--- config.mk ---
export PLATFORM = asap7
export DESIGN_NAME = proc_core_flat
export DESIGN_NICKNAME = d
export VERILOG_FILES = /design/src/rtl/proc_core_if.sv /design/src/rtl/proc_core.sv /design/src/flat_wrapper.sv
export SDC_FILE = /design/constraint.sdc
export NUM_CORES = 1
export LEC_CHECK = 0
export ABC_AREA = 1
export BUFFER_PORTS_ARGS = -buffer_cell BUFx2_ASAP7_75t_R
export CORE_ASPECT_RATIO = 0.5
export CORE_MARGIN = 3
export CORE_UTILIZATION = 45
export CORNER = TC
export CTS_CLUSTER_SIZE = 12
export DETAILED_ROUTE_END_ITERATION = 12
export PLACE_DENSITY = 0.66
export SYNTH_ARGS = -nofsm -noshare
export SYNTH_HDL_FRONTEND = slang
export SYNTH_SLANG_ARGS = --single-unit
--- constraint.sdc ---
# times in ps, capacitances in fF
create_clock -name clk -period 860 [get_ports clk]
set_clock_uncertainty 10 [all_clocks]
set_input_delay 172 -clock clk [delete_from_list [all_inputs] [get_ports clk]]
set_output_delay 172 -clock clk [all_outputs]
set_load 2 [all_outputs]
--- src/rtl/proc_core_if.sv ---
// Memory bus between proc_core and its zero-wait memory.
interface proc_core_if;
    logic [15:0] address;
    logic [7:0]  rd_data;
    logic [7:0]  wr_data;
    logic        wr_en;
    logic        sync;

    modport master (
        output address,
        output wr_data,
        output wr_en,
        output sync,
        input  rd_data
    );

    modport slave (
        input  address,
        input  wr_data,
        input  wr_en,
        input  sync,
        output rd_data
    );
endinterface

--- src/rtl/proc_core.sv ---
// Minimal 8-bit 6502-style core: reset vector fetch, a small opcode subset,
// one bus cycle per clock against a zero-wait memory.
module proc_core #(
    parameter logic [15:0] RESET_VEC    = 16'hFFFC,
    parameter bit          ILLEGAL_HALT = 1'b1
) (
    input  logic              clk,
    input  logic              reset,
    proc_core_if.master       bus,
    output logic              halted,
    output logic [7:0]        dbg_a,
    output logic [7:0]        dbg_x,
    output logic [7:0]        dbg_y,
    output logic [15:0]       dbg_pc,
    output logic [1:0]        dbg_nz
);

    localparam int unsigned AW = 16;
    localparam int unsigned DW = 8;

    localparam logic [7:0] OP_NOP     = 8'hEA;
    localparam logic [7:0] OP_JMP     = 8'h4C;
    localparam logic [7:0] OP_LDA_IMM = 8'hA9;
    localparam logic [7:0] OP_LDX_IMM = 8'hA2;
    localparam logic [7:0] OP_LDY_IMM = 8'hA0;
    localparam logic [7:0] OP_LDA_ABS = 8'hAD;
    localparam logic [7:0] OP_STA_ABS = 8'h8D;
    localparam logic [7:0] OP_INX     = 8'hE8;
    localparam logic [7:0] OP_INY     = 8'hC8;
    localparam logic [7:0] OP_DEX     = 8'hCA;
    localparam logic [7:0] OP_DEY     = 8'h88;
    localparam logic [7:0] OP_TAX     = 8'hAA;

    typedef enum logic [7:0] {
        S_RESET  = 8'b0000_0001,
        S_VEC_LO = 8'b0000_0010,
        S_VEC_HI = 8'b0000_0100,
        S_FETCH  = 8'b0000_1000,
        S_DECODE = 8'b0001_0000,
        S_ABS_HI = 8'b0010_0000,
        S_MEM    = 8'b0100_0000,
        S_HALT   = 8'b1000_0000
    } state_e;

    state_e          state_q, state_d;
    logic [AW-1:0]   addr_q, addr_d;
    logic [AW-1:0]   pc_q, pc_d;
    logic [DW-1:0]   wdata_q, wdata_d;
    logic            wen_q, wen_d;
    logic [DW-1:0]   a_q, a_d;
    logic [DW-1:0]   x_q, x_d;
    logic [DW-1:0]   y_q, y_d;
    logic [DW-1:0]   ir_q, ir_d;
    logic [DW-1:0]   opl_q, opl_d;
    logic            n_q, n_d;
    logic            z_q, z_d;
    logic [DW-1:0]   res;
    logic            set_nz;

    // Opcodes this core implements; anything else is illegal.
    function automatic logic is_supported(input logic [7:0] op);
        case (op)
            OP_NOP, OP_JMP, OP_LDA_IMM, OP_LDX_IMM, OP_LDY_IMM,
            OP_LDA_ABS, OP_STA_ABS, OP_INX, OP_INY, OP_DEX,
            OP_DEY, OP_TAX: is_supported = 1'b1;
            default:        is_supported = 1'b0;
        endcase
    endfunction

    // Next-state, datapath and bus outputs for the current cycle.
    always_comb begin
        state_d = state_q;
        addr_d  = addr_q;
        pc_d    = pc_q;
        wdata_d = wdata_q;
        wen_d   = 1'b0;
        a_d     = a_q;
        x_d     = x_q;
        y_d     = y_q;
        ir_d    = ir_q;
        opl_d   = opl_q;
        n_d     = n_q;
        z_d     = z_q;
        res     = '0;
        set_nz  = 1'b0;

        unique case (state_q)
            S_RESET: begin
                addr_d  = RESET_VEC;
                state_d = S_VEC_LO;
            end
            S_VEC_LO: begin
                pc_d    = {pc_q[15:8], bus.rd_data};
                addr_d  = RESET_VEC + 16'd1;
                state_d = S_VEC_HI;
            end
            S_VEC_HI: begin
                pc_d    = {bus.rd_data, pc_q[7:0]};
                addr_d  = {bus.rd_data, pc_q[7:0]};
                state_d = S_FETCH;
            end
            S_FETCH: begin
                ir_d   = bus.rd_data;
                pc_d   = pc_q + 16'd1;
                addr_d = pc_q + 16'd1;
                if (ILLEGAL_HALT && !is_supported(bus.rd_data)) begin
                    state_d = S_HALT;
                end else begin
                    state_d = S_DECODE;
                end
            end
            S_DECODE: begin
                state_d = S_FETCH;
                case (ir_q)
                    OP_LDA_IMM: begin
                        a_d    = bus.rd_data;
                        res    = bus.rd_data;
                        set_nz = 1'b1;
                        pc_d   = pc_q + 16'd1;
                        addr_d = pc_q + 16'd1;
                    end
                    OP_LDX_IMM: begin
                        x_d    = bus.rd_data;
                        res    = bus.rd_data;
                        set_nz = 1'b1;
                        pc_d   = pc_q + 16'd1;
                        addr_d = pc_q + 16'd1;
                    end
                    OP_LDY_IMM: begin
                        y_d    = bus.rd_data;
                        res    = bus.rd_data;
                        set_nz = 1'b1;
                        pc_d   = pc_q + 16'd1;
                        addr_d = pc_q + 16'd1;
                    end
                    OP_JMP, OP_LDA_ABS, OP_STA_ABS: begin
                        opl_d   = bus.rd_data;
                        pc_d    = pc_q + 16'd1;
                        addr_d  = pc_q + 16'd1;
                        state_d = S_ABS_HI;
                    end
                    OP_INX: begin
                        x_d    = x_q + 8'd1;
                        res    = x_d;
                        set_nz = 1'b1;
                    end
                    OP_INY: begin
                        y_d    = y_q + 8'd1;
                        res    = y_d;
                        set_nz = 1'b1;
                    end
                    OP_DEX: begin
                        x_d    = x_q - 8'd1;
                        res    = x_d;
                        set_nz = 1'b1;
                    end
                    OP_DEY: begin
                        y_d    = y_q - 8'd1;
                        res    = y_d;
                        set_nz = 1'b1;
                    end
                    OP_TAX: begin
                        x_d    = a_q;
                        res    = a_q;
                        set_nz = 1'b1;
                    end
                    // NOP, and illegal opcodes when they are not halting
                    default: begin
                    end
                endcase
            end
            S_ABS_HI: begin
                if (ir_q == OP_JMP) begin
                    pc_d    = {bus.rd_data, opl_q};
                    addr_d  = {bus.rd_data, opl_q};
                    state_d = S_FETCH;
                end else begin
                    pc_d    = pc_q + 16'd1;
                    addr_d  = {bus.rd_data, opl_q};
                    state_d = S_MEM;
                    if (ir_q == OP_STA_ABS) begin
                        wen_d   = 1'b1;
                        wdata_d = a_q;
                    end
                end
            end
            S_MEM: begin
                if (ir_q == OP_LDA_ABS) begin
                    a_d    = bus.rd_data;
                    res    = bus.rd_data;
                    set_nz = 1'b1;
                end
                addr_d  = pc_q;
                state_d = S_FETCH;
            end
            S_HALT: begin
            end
            default: begin
                state_d = S_RESET;
            end
        endcase

        if (set_nz) begin
            n_d = res[7];
            z_d = (res == 8'h00);
        end
    end

    // State and datapath registers; reset overrides any in-flight access.
    always_ff @(posedge clk) begin
        if (reset) begin
            state_q <= S_RESET;
            addr_q  <= '0;
            pc_q    <= '0;
            wdata_q <= '0;
            wen_q   <= 1'b0;
            a_q     <= '0;
            x_q     <= '0;
            y_q     <= '0;
            ir_q    <= '0;
            opl_q   <= '0;
            n_q     <= 1'b0;
            z_q     <= 1'b0;
        end else begin
            state_q <= state_d;
            addr_q  <= addr_d;
            pc_q    <= pc_d;
            wdata_q <= wdata_d;
            wen_q   <= wen_d;
            a_q     <= a_d;
            x_q     <= x_d;
            y_q     <= y_d;
            ir_q    <= ir_d;
            opl_q   <= opl_d;
            n_q     <= n_d;
            z_q     <= z_d;
        end
    end

    assign bus.address = addr_q;
    assign bus.wr_data = wdata_q;
    assign bus.wr_en   = wen_q;
    assign bus.sync    = (state_q == S_FETCH);
    assign halted      = (state_q == S_HALT);
    assign dbg_a       = a_q;
    assign dbg_x       = x_q;
    assign dbg_y       = y_q;
    assign dbg_pc      = pc_q;
    assign dbg_nz      = {n_q, z_q};

endmodule

--- src/flat_wrapper.sv ---
// flat-port wrapper written by rule: the top's interface ports become plain ports
module proc_core_flat 
#(
    parameter logic [15:0] RESET_VEC    = 16'hFFFC,
    parameter bit          ILLEGAL_HALT = 1'b1
)
  (clk, reset, halted, dbg_a, dbg_x, dbg_y, dbg_pc, dbg_nz, bus_address, bus_wr_data, bus_wr_en, bus_sync, bus_rd_data);
  proc_core_if bus_i ();
  input  logic clk;
  input  logic reset;
  output logic halted;
  output logic [7:0] dbg_a;
  output logic [7:0] dbg_x;
  output logic [7:0] dbg_y;
  output logic [15:0] dbg_pc;
  output logic [1:0] dbg_nz;
  output wire logic [$bits(bus_i.address)-1:0] bus_address;
  output wire logic [$bits(bus_i.wr_data)-1:0] bus_wr_data;
  output wire logic [$bits(bus_i.wr_en)-1:0] bus_wr_en;
  output wire logic [$bits(bus_i.sync)-1:0] bus_sync;
  input wire logic [$bits(bus_i.rd_data)-1:0] bus_rd_data;
  assign bus_address = bus_i.address;
  assign bus_wr_data = bus_i.wr_data;
  assign bus_wr_en = bus_i.wr_en;
  assign bus_sync = bus_i.sync;
  assign bus_i.rd_data = bus_rd_data;
  proc_core #(.RESET_VEC(RESET_VEC), .ILLEGAL_HALT(ILLEGAL_HALT)) u_core (.clk(clk), .reset(reset), .bus(bus_i), .halted(halted), .dbg_a(dbg_a), .dbg_x(dbg_x), .dbg_y(dbg_y), .dbg_pc(dbg_pc), .dbg_nz(dbg_nz));
endmodule
Yosys cells after proc, flatten, opt, wreduce, memory -nomap -nowiden
Cells that the tools add are included.
{ "word_totals": {"n_memories": 0, "word_cells": 100, "input_bits": 10, "latchBits": 0, "reg_bits": 91, "output_inout_bits": 69, "romBits": 0, "ram_bits": 0} }
{ "op_classes": {"n_reduce_logical": 22, "addsub": 5, "magnitude_cmp": 0, "multipliers": 0, "n_mux": 22, "bitwise_logic": 4, "shifts": 0, "eq_ne": 34, "div": 0} }
{ "ops": {"columns": ["operator", "n"], "rows": [
  ["$eq 8x8->1 const B", 22],
  ["$pmux 16 s7", 1],
  ["$pmux 16 s5", 1],
  ["$pmux 8 s7", 1],
  ["$pmux 8 s6", 1],
  ["$mux 16", 2],
  ["$mux 8", 4],
  ["$pmux 8 s2", 2],
  ["$pmux 8 s4", 1],
  ["$eq 8x7->1 const B", 3],
  ["$pmux 8 s3", 1],
  ["$add 16x1->16 const B", 1],
  ["$add 8x1->8 const B", 2],
  ["$sub 8x1->8 const B", 2],
  ["$reduce_and 3->1", 4],
  ["$reduce_bool 4->1", 3],
  ["$reduce_or 12->1", 1],
  ["$reduce_or 3->1", 3],
  ["$eq 8x1->1 const B", 1],
  ["$eq 8x2->1 const B", 1],
  ["$eq 8x3->1 const B", 1],
  ["$eq 8x4->1 const B", 1],
  ["$eq 8x5->1 const B", 1],
  ["$eq 8x6->1 const B", 1],
  ["other kinds (15)", 26]
]} }

Logic depth before layout (Yosys ltp)
Gate-level depths: netlist of run 1.
{ "depth": {"ltp_word": 6, "mapped_depth": 12, "depth_no_buf": 12} }

Least setup slack after synthesis of run 1
No wires, ideal clock.
{ "synth_path": {"kind": "register to output", "from": "reg u_core.state_q[4]", "to": "out bus_sync", "setup_slack_ps": 474.1, "arrival_time_ps": 203.9, "stages_incl_launch_ff": 6, "cell_sequence": "DFFHQNx1 NAND2x1 NOR2x1 NAND2x1 BUFx2 INVx1"} }
{ "synth_via": {"elab_chain_len": 1} }
{ "synth_rtl": {"columns": ["element", "line", "source"], "rows": [
  ["from (decl)", "proc_core.sv:45", "state_e state_q, state_d;"],
  ["from (signal assigned)", "proc_core.sv:225", "state_q <= state_d;"],
  ["$eq 8x4->1", "proc_core.sv:243", "assign bus.sync = (state_q == S_FETCH);"],
  ["to (decl)", "flat_wrapper.sv:20", "output wire logic [$bits(bus_i.sync)-1:0] bus_sync;"]
]} }
No other way between the ends.

Final worst setup path of run 1
{ "layout_path": {"from": "reg u_core.state_q[6]", "to": "out bus_sync"} }
The elaborated chain is that of the path after synthesis.

==> results of run 1 <==
## critical path: stages, from the launching register on
cell	delay, ps
DFFHQNx1	71
NAND2x1	30
NOR2x1	20
NAND2x1	58
INVx1	60
BUFx2	40
## routing by layer
layer  GRT usage [%]  vias up  wire length [µm]
M7                 0        -                 0
M6                 0        0                 0
M5             1.547        0                85
M4             2.122       79               205
M3             12.94      370              1129
M2             14.27     3942               932
M1                 -     2832                 -
## through the flow
stage               util [%]  cell area [µm²]  cells  hold WS, ps
CTS                    50.42            104.2    959        54.30
finish                 50.42            104.2    959        55.99
detailed placement     49.13            101.5    943        54.62
global placement       49.13            101.5    943        51.79
global route           50.42            104.2    959        57.34
floorplan                  -            96.51    828        44.63
## path summary, 6_finish.rpt
kind / cells after the start / end / from
worst min-delay path: 1 / u_core.opl_q[3] / u_core.opl_q[3]
worst min register to register: 1 / u_core.opl_q[3] / u_core.opl_q[3]
worst max register to register: 11 / u_core.bus.address[15] / u_core.state_q[6]
worst max-delay path: 5 / bus_sync / u_core.state_q[6]
## state kept, by name, summed over array words and instances (netlist names)
| name | count |
|---|---|
| u_core.bus.address | 16 |
| u_core.bus.wr_data | 8 |
| u_core.bus.wr_en | 1 |
| u_core.dbg_a | 8 |
| u_core.dbg_pc | 16 |
| u_core.dbg_x | 8 |
| u_core.dbg_y | 8 |
| u_core.ir_q | 8 |
| u_core.n_q | 1 |
| u_core.opl_q | 8 |
| u_core.state_q | 8 |
| u_core.z_q | 1 |
## cell families after synthesis
group                     Yosys count  synth area share (%)
buffers and inverters             167                 9.125
DFF                                91                 27.50
and+or+nand+nor                   281                 28.69
xor gates and xnor gates           19                 3.158
AOI/OAI and AO/OA                 270                 31.53
## area by class of cell
cell class                 count  area (µm²)  area share [%]
sequential                    91       26.54           25.47
clock buffer                  10       1.123           1.078
multi-input combinational    570       61.16           58.71
clock inverter                 6       1.545           1.484
timing repair buffer          79       5.774           5.542
tap                           74       2.158           2.071
inverter                     129       5.876           5.640
## where the power goes
| part | leakage [nW] | switching (mW) | internal [mW] |
|---|---|---|---|
| Clock | 2.36 | 0.0536 | 0.0296 |
| Sequential | 20.1 | 0.00320 | 0.135 |
| Combinational | 78.1 | 0.0341 | 0.0192 |
| Total | 101 | 0.0910 | 0.183 |
## placed cells by master, fill, tap and decap left out, types with 27 or more instances in the layout
cell type	count
OA21x2	80
BUFx2	78
AND2x2	28
INVx1	116
NOR2x1	88
DFFHQNx1	91
OAI21x1	59
AO21x1	27
NAND2x1	86
AOI21x1	53
==> flow_summary.yaml, run 1 <==
yosys:
  yosys-top-cells-area: "DFFHQNx1 27%, OA21x2 8.5%, NOR2x1 8.0%"
  synth_top_cell_by_area: "DFFHQNx1"
  synth_most_common_cell: "INVx1"
  yosysTopAreaCellShare_pct: 27.50
  synthFlopType: "DFFHQNx1"
  syn_inst: 828
  synth_commonest_cells: "117 x INVx1, 91 x DFFHQNx1, 88 x NOR2x1, 86 x NAND2x1, 80 x OA21x2"
  synth_area_um2: 96.51
  synth-seq-cells: 91
  avgSynthCellArea_um2: 0.1166
  ys_types: 39
  yosysSeqAreaShare_pct: 27.50
  ys_warn_count: 1
  syn-num-nets: 838
  synthArstFlopShare_pct: 0
floorplanning:
  num_rows: 37
  core-area_um2: 206.6
  die_h_um: 16.36
  die_w_um: 26.71
  top_level_ports: 79
  initial_utilization_pct: 46.71
  dieArea_um2: 436.8
clocking:
  root_buffer: "BUFx4"
  cts_buffer_depth: 2
  cts_resized: 0
  clock_latency_ps: 71
  postCtsSetupBuffers: 0
  cts_buffers: 9
  cts_tree: "built"
  cts_sinks: 91
  clk_pin_slew_ps: 33
  htreeDepth: 3
  cts_hold_buf: 0
hold_path:
  min_path_type: "reg2reg"
timing:
  slew_headroom_pct: 37.85
  worst_slack_ps: 323.8
  fin_crit_sh_pct: 62.35
  setup_violations: 0
  finalCriticalPeriod_ps: 536.2
  hold_violations: 0
  drv_slew: 0
  tightest_slew_ps: 198.9
  fin_tns_setup_ps: 0
  fmax_ghz: 1.865
  rsz0062_at_grt: "no"
critical_path:
  critPathKind: "reg2out"
  cp.arrival_ps: 354
  start_kind: "flip-flop"
  worstPathRequired_ps: 678
  reg2reg_slack_ps: 377
  crit_path_max_fanout: 12
  end_kind: "output port"
drt:
  viasPerCell: 7.532
  drt_iter0_markers: 116
  totalWireLength_mm: 2.353
  dr.pass1.iters: 4
  dr_total_vias: 7223
  drc: 0
  wire_per_inst_um: 2.454
  ant_nets: 0
power:
  ir_worst_vdd_mv: 1.109
  power.leakage_nw: 100.6
  power.density_mw_per_mm2: 2635
  finalPower_uw: 274.5
place:
  dp_hpwl_mm: 1.804
  finalWeightedCongestion: 0.5674
  port_buffers: 78
  dp_slack_ps: 385.4
layout:
  syn2layout_area_growth_pct: 7.947
  antenna_cells: 0
  fillers: 1142
  drive_above_1_share_pct: 30.62
  final_nets: 890
global_routing:
  grt_util_all_layers_pct: 6.394
  grt_overflow: 0
  grt_first_pass_wirelength_mm: 3.547
  grt_max_degree: 45
  grt_pass1_vias: 6534
outcome:
  status: "finished, final reports clean"
job:
  maxCapViolCount: 0
No activity file was read; power rests on OpenSTA's default activity.
==> inputs of run 2 (changes only) <==
--- a/config.mk
+++ b/config.mk
@@ -5,7 +5,7 @@
 export SDC_FILE = /design/constraint.sdc
 export NUM_CORES = 1
 export LEC_CHECK = 0
-export ABC_AREA = 1
+export ABC_AREA = 0
 export BUFFER_PORTS_ARGS = -buffer_cell BUFx2_ASAP7_75t_R
 export CORE_ASPECT_RATIO = 0.5
 export CORE_MARGIN = 3
@@ -13,7 +13,7 @@
 export CORNER = TC
 export CTS_CLUSTER_SIZE = 12
 export DETAILED_ROUTE_END_ITERATION = 12
-export PLACE_DENSITY = 0.66
+export PLACE_DENSITY = 0.68
 export SYNTH_ARGS = -nofsm -noshare
 export SYNTH_HDL_FRONTEND = slang
 export SYNTH_SLANG_ARGS = --single-unit
==> constraint.sdc (replaced) <==
# times in ps, capacitances in fF
create_clock -name clk -period 455 [get_ports clk]
set_clock_uncertainty 10 [all_clocks]
set_input_delay 91 -clock clk [delete_from_list [all_inputs] [get_ports clk]]
set_output_delay 91 -clock clk [all_outputs]
set_load 2 [all_outputs]
==> run 2 against run 1 <==
Against the previous run: hold slack worse by 6.1 ps; global-route usage increased by 0.23 points; die area down 7.1%; non-clock buffer count up 18; core utilization is 0.47 points higher; clock-buffer cell count is 2 higher; area after synthesis shrank 10%; wire length shrank 1.3%; sequential share of layout area up 2.7 points; setup slack got worse by 310 ps; via count rose by 1.7%; register-to-register slack worse by 330 ps.
==> flow_summary.yaml, run 2 <==
layout:
  final_nets: 796
  final_common_cell: "INVx1"
  post-route-util_pct: 50.89
  drive_above_1_share_pct: 35.15
  syn2layout_area_growth_pct: 8.490
  final_cell_mix: "116 x INVx1, 91 x DFFHQNx1, 79 x BUFx2, 76 x OA211x2, 58 x NAND2x1"
  antenna_cells: 0
  fillers: 1025
timing:
  rsz0062_at_grt: "no"
  setup_violations: 0
  hold_violations: 0
  fmax_ghz: 2.265
  slew_headroom_pct: 68.54
  fin_tns_setup_ps: 0
  fin_crit_sh_pct: 97.04
  tightest_slew_ps: 100.7
  drv_slew: 0
  finalCriticalPeriod_ps: 441.5
drt:
  wl_m2_um: 880
  wl_m3_mm: 1.102
  dr_total_vias: 7348
  drc: 0
  totalWireLength_mm: 2.322
  m4_length_um: 257
  drt_iter0_markers: 258
  dr.pass1.iters: 4
  ant_nets: 0
  wire_per_inst_um: 2.697
  viasPerCell: 8.534
power:
  power_frac_seq_pct: 47.1
  p_clk_share_pct: 26.8
  power.leakage_nw: 96.03
  switching_share_pct: 31.18
  power.switching_uw: 195.4
  ir_worst_vdd_mv: 2.801
  power_frac_comb_pct: 26.1
  p_int_uw: 431.2
  power.density_mw_per_mm2: 6648
floorplanning:
  die_h_um: 15.83
  core-area_um2: 185.2
  dieArea_um2: 406.0
  die_w_um: 25.65
  top_level_ports: 79
  initial_utilization_pct: 46.91
  num_rows: 35
global_routing:
  grt_first_pass_wirelength_mm: 3.489
  grt_util_all_layers_pct: 6.619
  grt_overflow: 0
  grt_pass1_vias: 6242
  grt_max_degree: 26
yosys:
  syn-num-nets: 744
  synth_commonest_cells: "117 x INVx1, 91 x DFFHQNx1, 76 x OA211x2, 58 x NAND2x1, 54 x AO21x1"
  synth_area_um2: 86.90
  synth_most_common_cell: "INVx1"
  yosys-top-cells-area: "DFFHQNx1 31%, OA211x2 10%, INVx1 5.9%"
  synthFlopType: "DFFHQNx1"
  synth_top_cell_by_area: "DFFHQNx1"
  ys_warn_count: 1
  synth-seq-cells: 91
  ys_types: 42
  synthArstFlopShare_pct: 0
  syn_inst: 734
  yosysTopAreaCellShare_pct: 30.54
  avgSynthCellArea_um2: 0.1184
  yosysSeqAreaShare_pct: 30.54
clocking:
  cts_buffers: 9
  clock_latency_ps: 70
  root_buffer: "BUFx4"
  clk_pin_slew_ps: 33
  cts_resized: 0
  cts_sinks: 91
  cts_tree: "built"
  postCtsSetupBuffers: 0
  cts_buffer_depth: 2
  htreeDepth: 3
  cts_hold_buf: 0
critical_path:
  critPathKind: "reg2out"
  path_cells: "AND4x1 > NAND2x1 > OR3x1 > INVx2 > BUFx3 > BUFx2"
  crit_path_max_fanout: 15
  end_kind: "output port"
  cp.arrival_ps: 341
  cpMaxStageDelayCell: "DFFHQNx1"
  critPathMaxStageDelay_ps: 73
  critPathTopFamily: "simple AND/OR/NAND/NOR gates"
  cp.buffers_inverters: 3
  start_kind: "flip-flop"
  worstPathRequired_ps: 354
job:
  maxCapViolCount: 0
place:
  finalWeightedCongestion: 0.5882
  port_buffers: 78
  dp_hpwl_mm: 1.717
hold_path:
  min_path_type: "reg2reg"
outcome:
  status: "finished, final reports clean"
==> run 2: changes by cell type after synthesis, sizes merged, moves of 12 or more <==
cell   delta
XOR2     -12
NOR2     -73
AO21     +26
OA211    +63
BUF      +18
OR2      +18
OA21     -61
OR3      +18
AO221    +29
OAI21    -52
AOI21    -39
AND4     +15
NAND3    -17
NAND2    -34
==> run 2: power groups by stage <==
stage / Sequential, mW / Clock (mW) / Combinational (mW)
floorplan: 0.304 / 0 / 0.122
global placement: 0.306 / 0 / 0.164
detailed placement: 0.306 / 0 / 0.165
CTS: 0.295 / 0.168 / 0.165
global route: 0.297 / 0.176 / 0.173
finish: 0.295 / 0.168 / 0.164
==> run 2: worst paths after layout <==
check                         from                    end  slack (ps)  depth (start not counted)
max              u_core.state_q[0]               bus_sync          13                          6
min          u_core.bus.address[2]  u_core.bus.address[2]          50                          1
max reg2reg         u_core.ir_q[3]        u_core.dbg_y[4]          50                          7
min reg2reg  u_core.bus.address[2]  u_core.bus.address[2]          50                          1
==> run 2: per-layer routing <==
metal | vias up | GRT usage [%] | share of wire [%]
M1 | 2748 | - | -
M2 | 3957 | 15.27 | 38
M3 | 561 | 13.27 | 47
M4 | 82 | 1.652 | 11
M5 | 0 | 1.672 | 3.5
M6 | 0 | 0 | 0
M7 | - | 0 | 0
==> run 2: final cells by class <==
class                   instances  area, µm²  area share (%)
multi-input cells             469      50.77           53.85
flip-flops and latches         91      26.54           28.15
repair buffers                 97      7.465           7.918
inverters                     118      5.190           5.506
well taps                      70      2.041           2.165
clock buffers                  12      1.633           1.732
clock inverters                 4     0.6415          0.6805
==> run 2: kinds of logic after synthesis <==
logic type,Yosys count,share of synthesized area (%)
AO/OA/AOI/OAI,247,33.76
buffers and inverters,174,11.04
AND/OR/NAND/NOR,209,22.23
XOR/XNOR,13,2.433
flip-flops,91,30.54
==> run 2: metrics by stage <==
| step | total power [mW] | hold WS (ps) | cells | instance area (µm²) | setup slack (ps) |
|---|---|---|---|---|---|
| final | 0.6268 | 49.87 | 861 | 94.27 | 13.46 |
| after global routing | 0.6463 | 52.46 | 861 | 94.27 | 2.267 |
| after CTS | 0.6291 | 50.93 | 861 | 94.27 | 16.77 |
| after detailed placement | 0.4712 | 49.84 | 845 | 92.00 | 57.85 |
| after global placement | 0.4702 | 48.82 | 845 | 92.00 | 68.49 |
| after floorplan | 0.4256 | 46.38 | 734 | 86.90 | 63.10 |
==> inputs of run 3 (changes only) <==
--- a/config.mk
+++ b/config.mk
@@ -13,7 +13,7 @@
 export CORNER = TC
 export CTS_CLUSTER_SIZE = 12
 export DETAILED_ROUTE_END_ITERATION = 12
-export PLACE_DENSITY = 0.68
+export PLACE_DENSITY = 0.66
 export SYNTH_ARGS = -nofsm -noshare
 export SYNTH_HDL_FRONTEND = slang
 export SYNTH_SLANG_ARGS = --single-unit
==> constraint.sdc (replaced) <==
# times in ps, capacitances in fF
create_clock -name clk -period 550 [get_ports clk]
set_clock_uncertainty 10 [all_clocks]
set_input_delay 110 -clock clk [delete_from_list [all_inputs] [get_ports clk]]
set_output_delay 110 -clock clk [all_outputs]
set_load 2 [all_outputs]
==> run 3 against run 2 <==
Against the previous run: cell count shrank 1.7%; non-clock buffer count shrank 15; sequential share of layout area grew 0.42 points; register-to-register slack gained 57 ps; sequential power shrank 17%.
==> flow_summary.yaml, run 3 (same netlist as run 2, synthesis figures left out) <==
clocking:
  cts_resized: 0
  cts_buffer_depth: 2
  clock_latency_ps: 67
  cts_hold_buf: 0
  cts_tree: "built"
  clk_pin_slew_ps: 29
  cts_sinks: 91
  postCtsSetupBuffers: 0
  cts_buffers: 9
  htreeDepth: 3
  root_buffer: "BUFx4"
timing:
  fmax_ghz: 2.195
  tightest_slew_ps: 227.5
  finalCriticalPeriod_ps: 455.5
  setup_violations: 0
  slew_headroom_pct: 28.91
  fin_tns_setup_ps: 0
  drv_slew: 0
  fin_hold_ws_ps: 50.55
  fin_crit_sh_pct: 82.82
  rsz0062_at_grt: "no"
  hold_violations: 0
floorplanning:
  top_level_ports: 79
  dieArea_um2: 406.0
  core-area_um2: 185.2
  num_rows: 35
  die_w_um: 25.65
  initial_utilization_pct: 46.91
  die_h_um: 15.83
drt:
  viasPerCell: 8.533
  ant_nets: 0
  m4_length_um: 273
  wl_m2_um: 901
  drc: 0
  wire_per_inst_um: 2.696
  drt_iter0_markers: 173
  dr.pass1.iters: 4
  totalWireLength_mm: 2.281
  dr_total_vias: 7219
  wl_m3_mm: 1.010
global_routing:
  grt_overflow: 0
  grt_max_degree: 72
  grt_first_pass_wirelength_mm: 3.409
  grt_pass1_vias: 6090
  m4_usage_pct: 1.858
  grt_util_all_layers_pct: 6.484
  use_m2_pct: 15.88
  grt_busiest_layer: "M2"
  use_m3_pct: 11.82
layout:
  final_nets: 781
  antenna_cells: 0
  design_area_um2: 92.90
  final_cell_mix: "116 x INVx1, 91 x DFFHQNx1, 79 x BUFx2, 76 x OA211x2, 58 x NAND2x1"
  syn2layout_area_growth_pct: 6.913
  final_cells: 846
  final_common_cell: "INVx1"
  drive_above_1_share_pct: 33.89
place:
  placed_area_um2: 90.57
  port_buffers: 78
  dp_hpwl_mm: 1.670
  finalWeightedCongestion: 0.5711
  place_inst: 830
power:
  ir_worst_vdd_mv: 2.276
  power.leakage_nw: 93.40
  power.density_mw_per_mm2: 5523
  power_frac_seq_pct: 47.6
  p_int_uw: 359.5
  power_frac_comb_pct: 25.2
  p_clk_share_pct: 27.2
  power.switching_uw: 153.5
  switching_share_pct: 29.91
hold_path:
  hp-start: "u_core.bus.address[2]"
  hold_end: "u_core.bus.address[2]"
  min_path_type: "reg2reg"
  min_path_cells: 1
job:
  maxCapViolCount: 0
critical_path:
  critPathKind: "reg2out"
  start_kind: "flip-flop"
  end_kind: "output port"
  reg2reg_slack_ps: 107
  crit_path_max_fanout: 16
  rr_endpoint: "u_core.bus.address[2]"
  r2r-start: "u_core.ir_q[4]"
  reg2reg_depth: 8
  cp.arrival_ps: 336
  worstPathRequired_ps: 430
outcome:
  status: "finished, final reports clean"
run 3: cell types whose count changed in the layout (fill, tap and decap cells not counted), sizes merged:
cell  change
INV       -1
BUF      -14
run 3: per-layer routing:
| metal | vias up | share of wire (%) |
|---|---|---|
| M3 | 546 | 44 |
| M2 | 3881 | 40 |
| M4 | 75 | 12 |
| M1 | 2717 | - |
| M7 | - | 0 |
| M6 | 0 | 0 |
| M5 | 0 | 4.2 |
run 3: worst max path at each step:
| stage | start | endpoint | slack (ps) | cells after the start |
|---|---|---|---|---|
| after global placement | u_core.ir_q[4] | u_core.bus.address[0] | 128 | 8 |
| after CTS | u_core.state_q[0] | bus_sync | 95 | 5 |
| after detailed placement | u_core.ir_q[4] | u_core.bus.address[0] | 120 | 8 |
| final | u_core.state_q[0] | bus_sync | 94 | 5 |
| after global routing | u_core.state_q[1] | bus_sync | 80 | 5 |
| after floorplan | u_core.dbg_pc[3] | u_core.dbg_pc[15] | 158 | 9 |
run 3: final cells by class:
class | count | area (µm²)
Fill cell | 1020 | 92.34
Clock inverter | 3 | 0.4957
Sequential cell | 91 | 26.54
Clock buffer | 13 | 1.837
Timing Repair Buffer | 82 | 6.036
Multi-Input combinational cell | 469 | 50.77
Inverter | 118 | 5.190
Tap cell | 70 | 2.041
run 3: power by group through the flow:
| stage | clock, mW | combinational (mW) | sequential [mW] |
|---|---|---|---|
| 6_report | 0.139 | 0.129 | 0.244 |
| 5_1_grt | 0.146 | 0.139 | 0.246 |
| 4_1_cts | 0.141 | 0.132 | 0.244 |
| 3_5_place_dp | 0 | 0.132 | 0.253 |
| 3_3_place_gp | 0 | 0.131 | 0.253 |
| 2_1_floorplan | 0 | 0.101 | 0.251 |
run 3: critical path, cell delays in order, from the launching register on:
cell	delay (ps)
DFFHQNx1	73
AND4x1	52
NAND2x1	16
OR3x1	45
INVx2	41
BUFx2	36
run 3: stage by stage:
step	util [%]	power, mW	setup slack [ps]
after floorplan	-	0.3521	158.1
after detailed placement	48.89	0.3851	119.6
after global placement	48.89	0.3839	127.6
after CTS	50.15	0.5170	95.38
final	50.15	0.5131	94.50
after global routing	50.15	0.5306	79.83
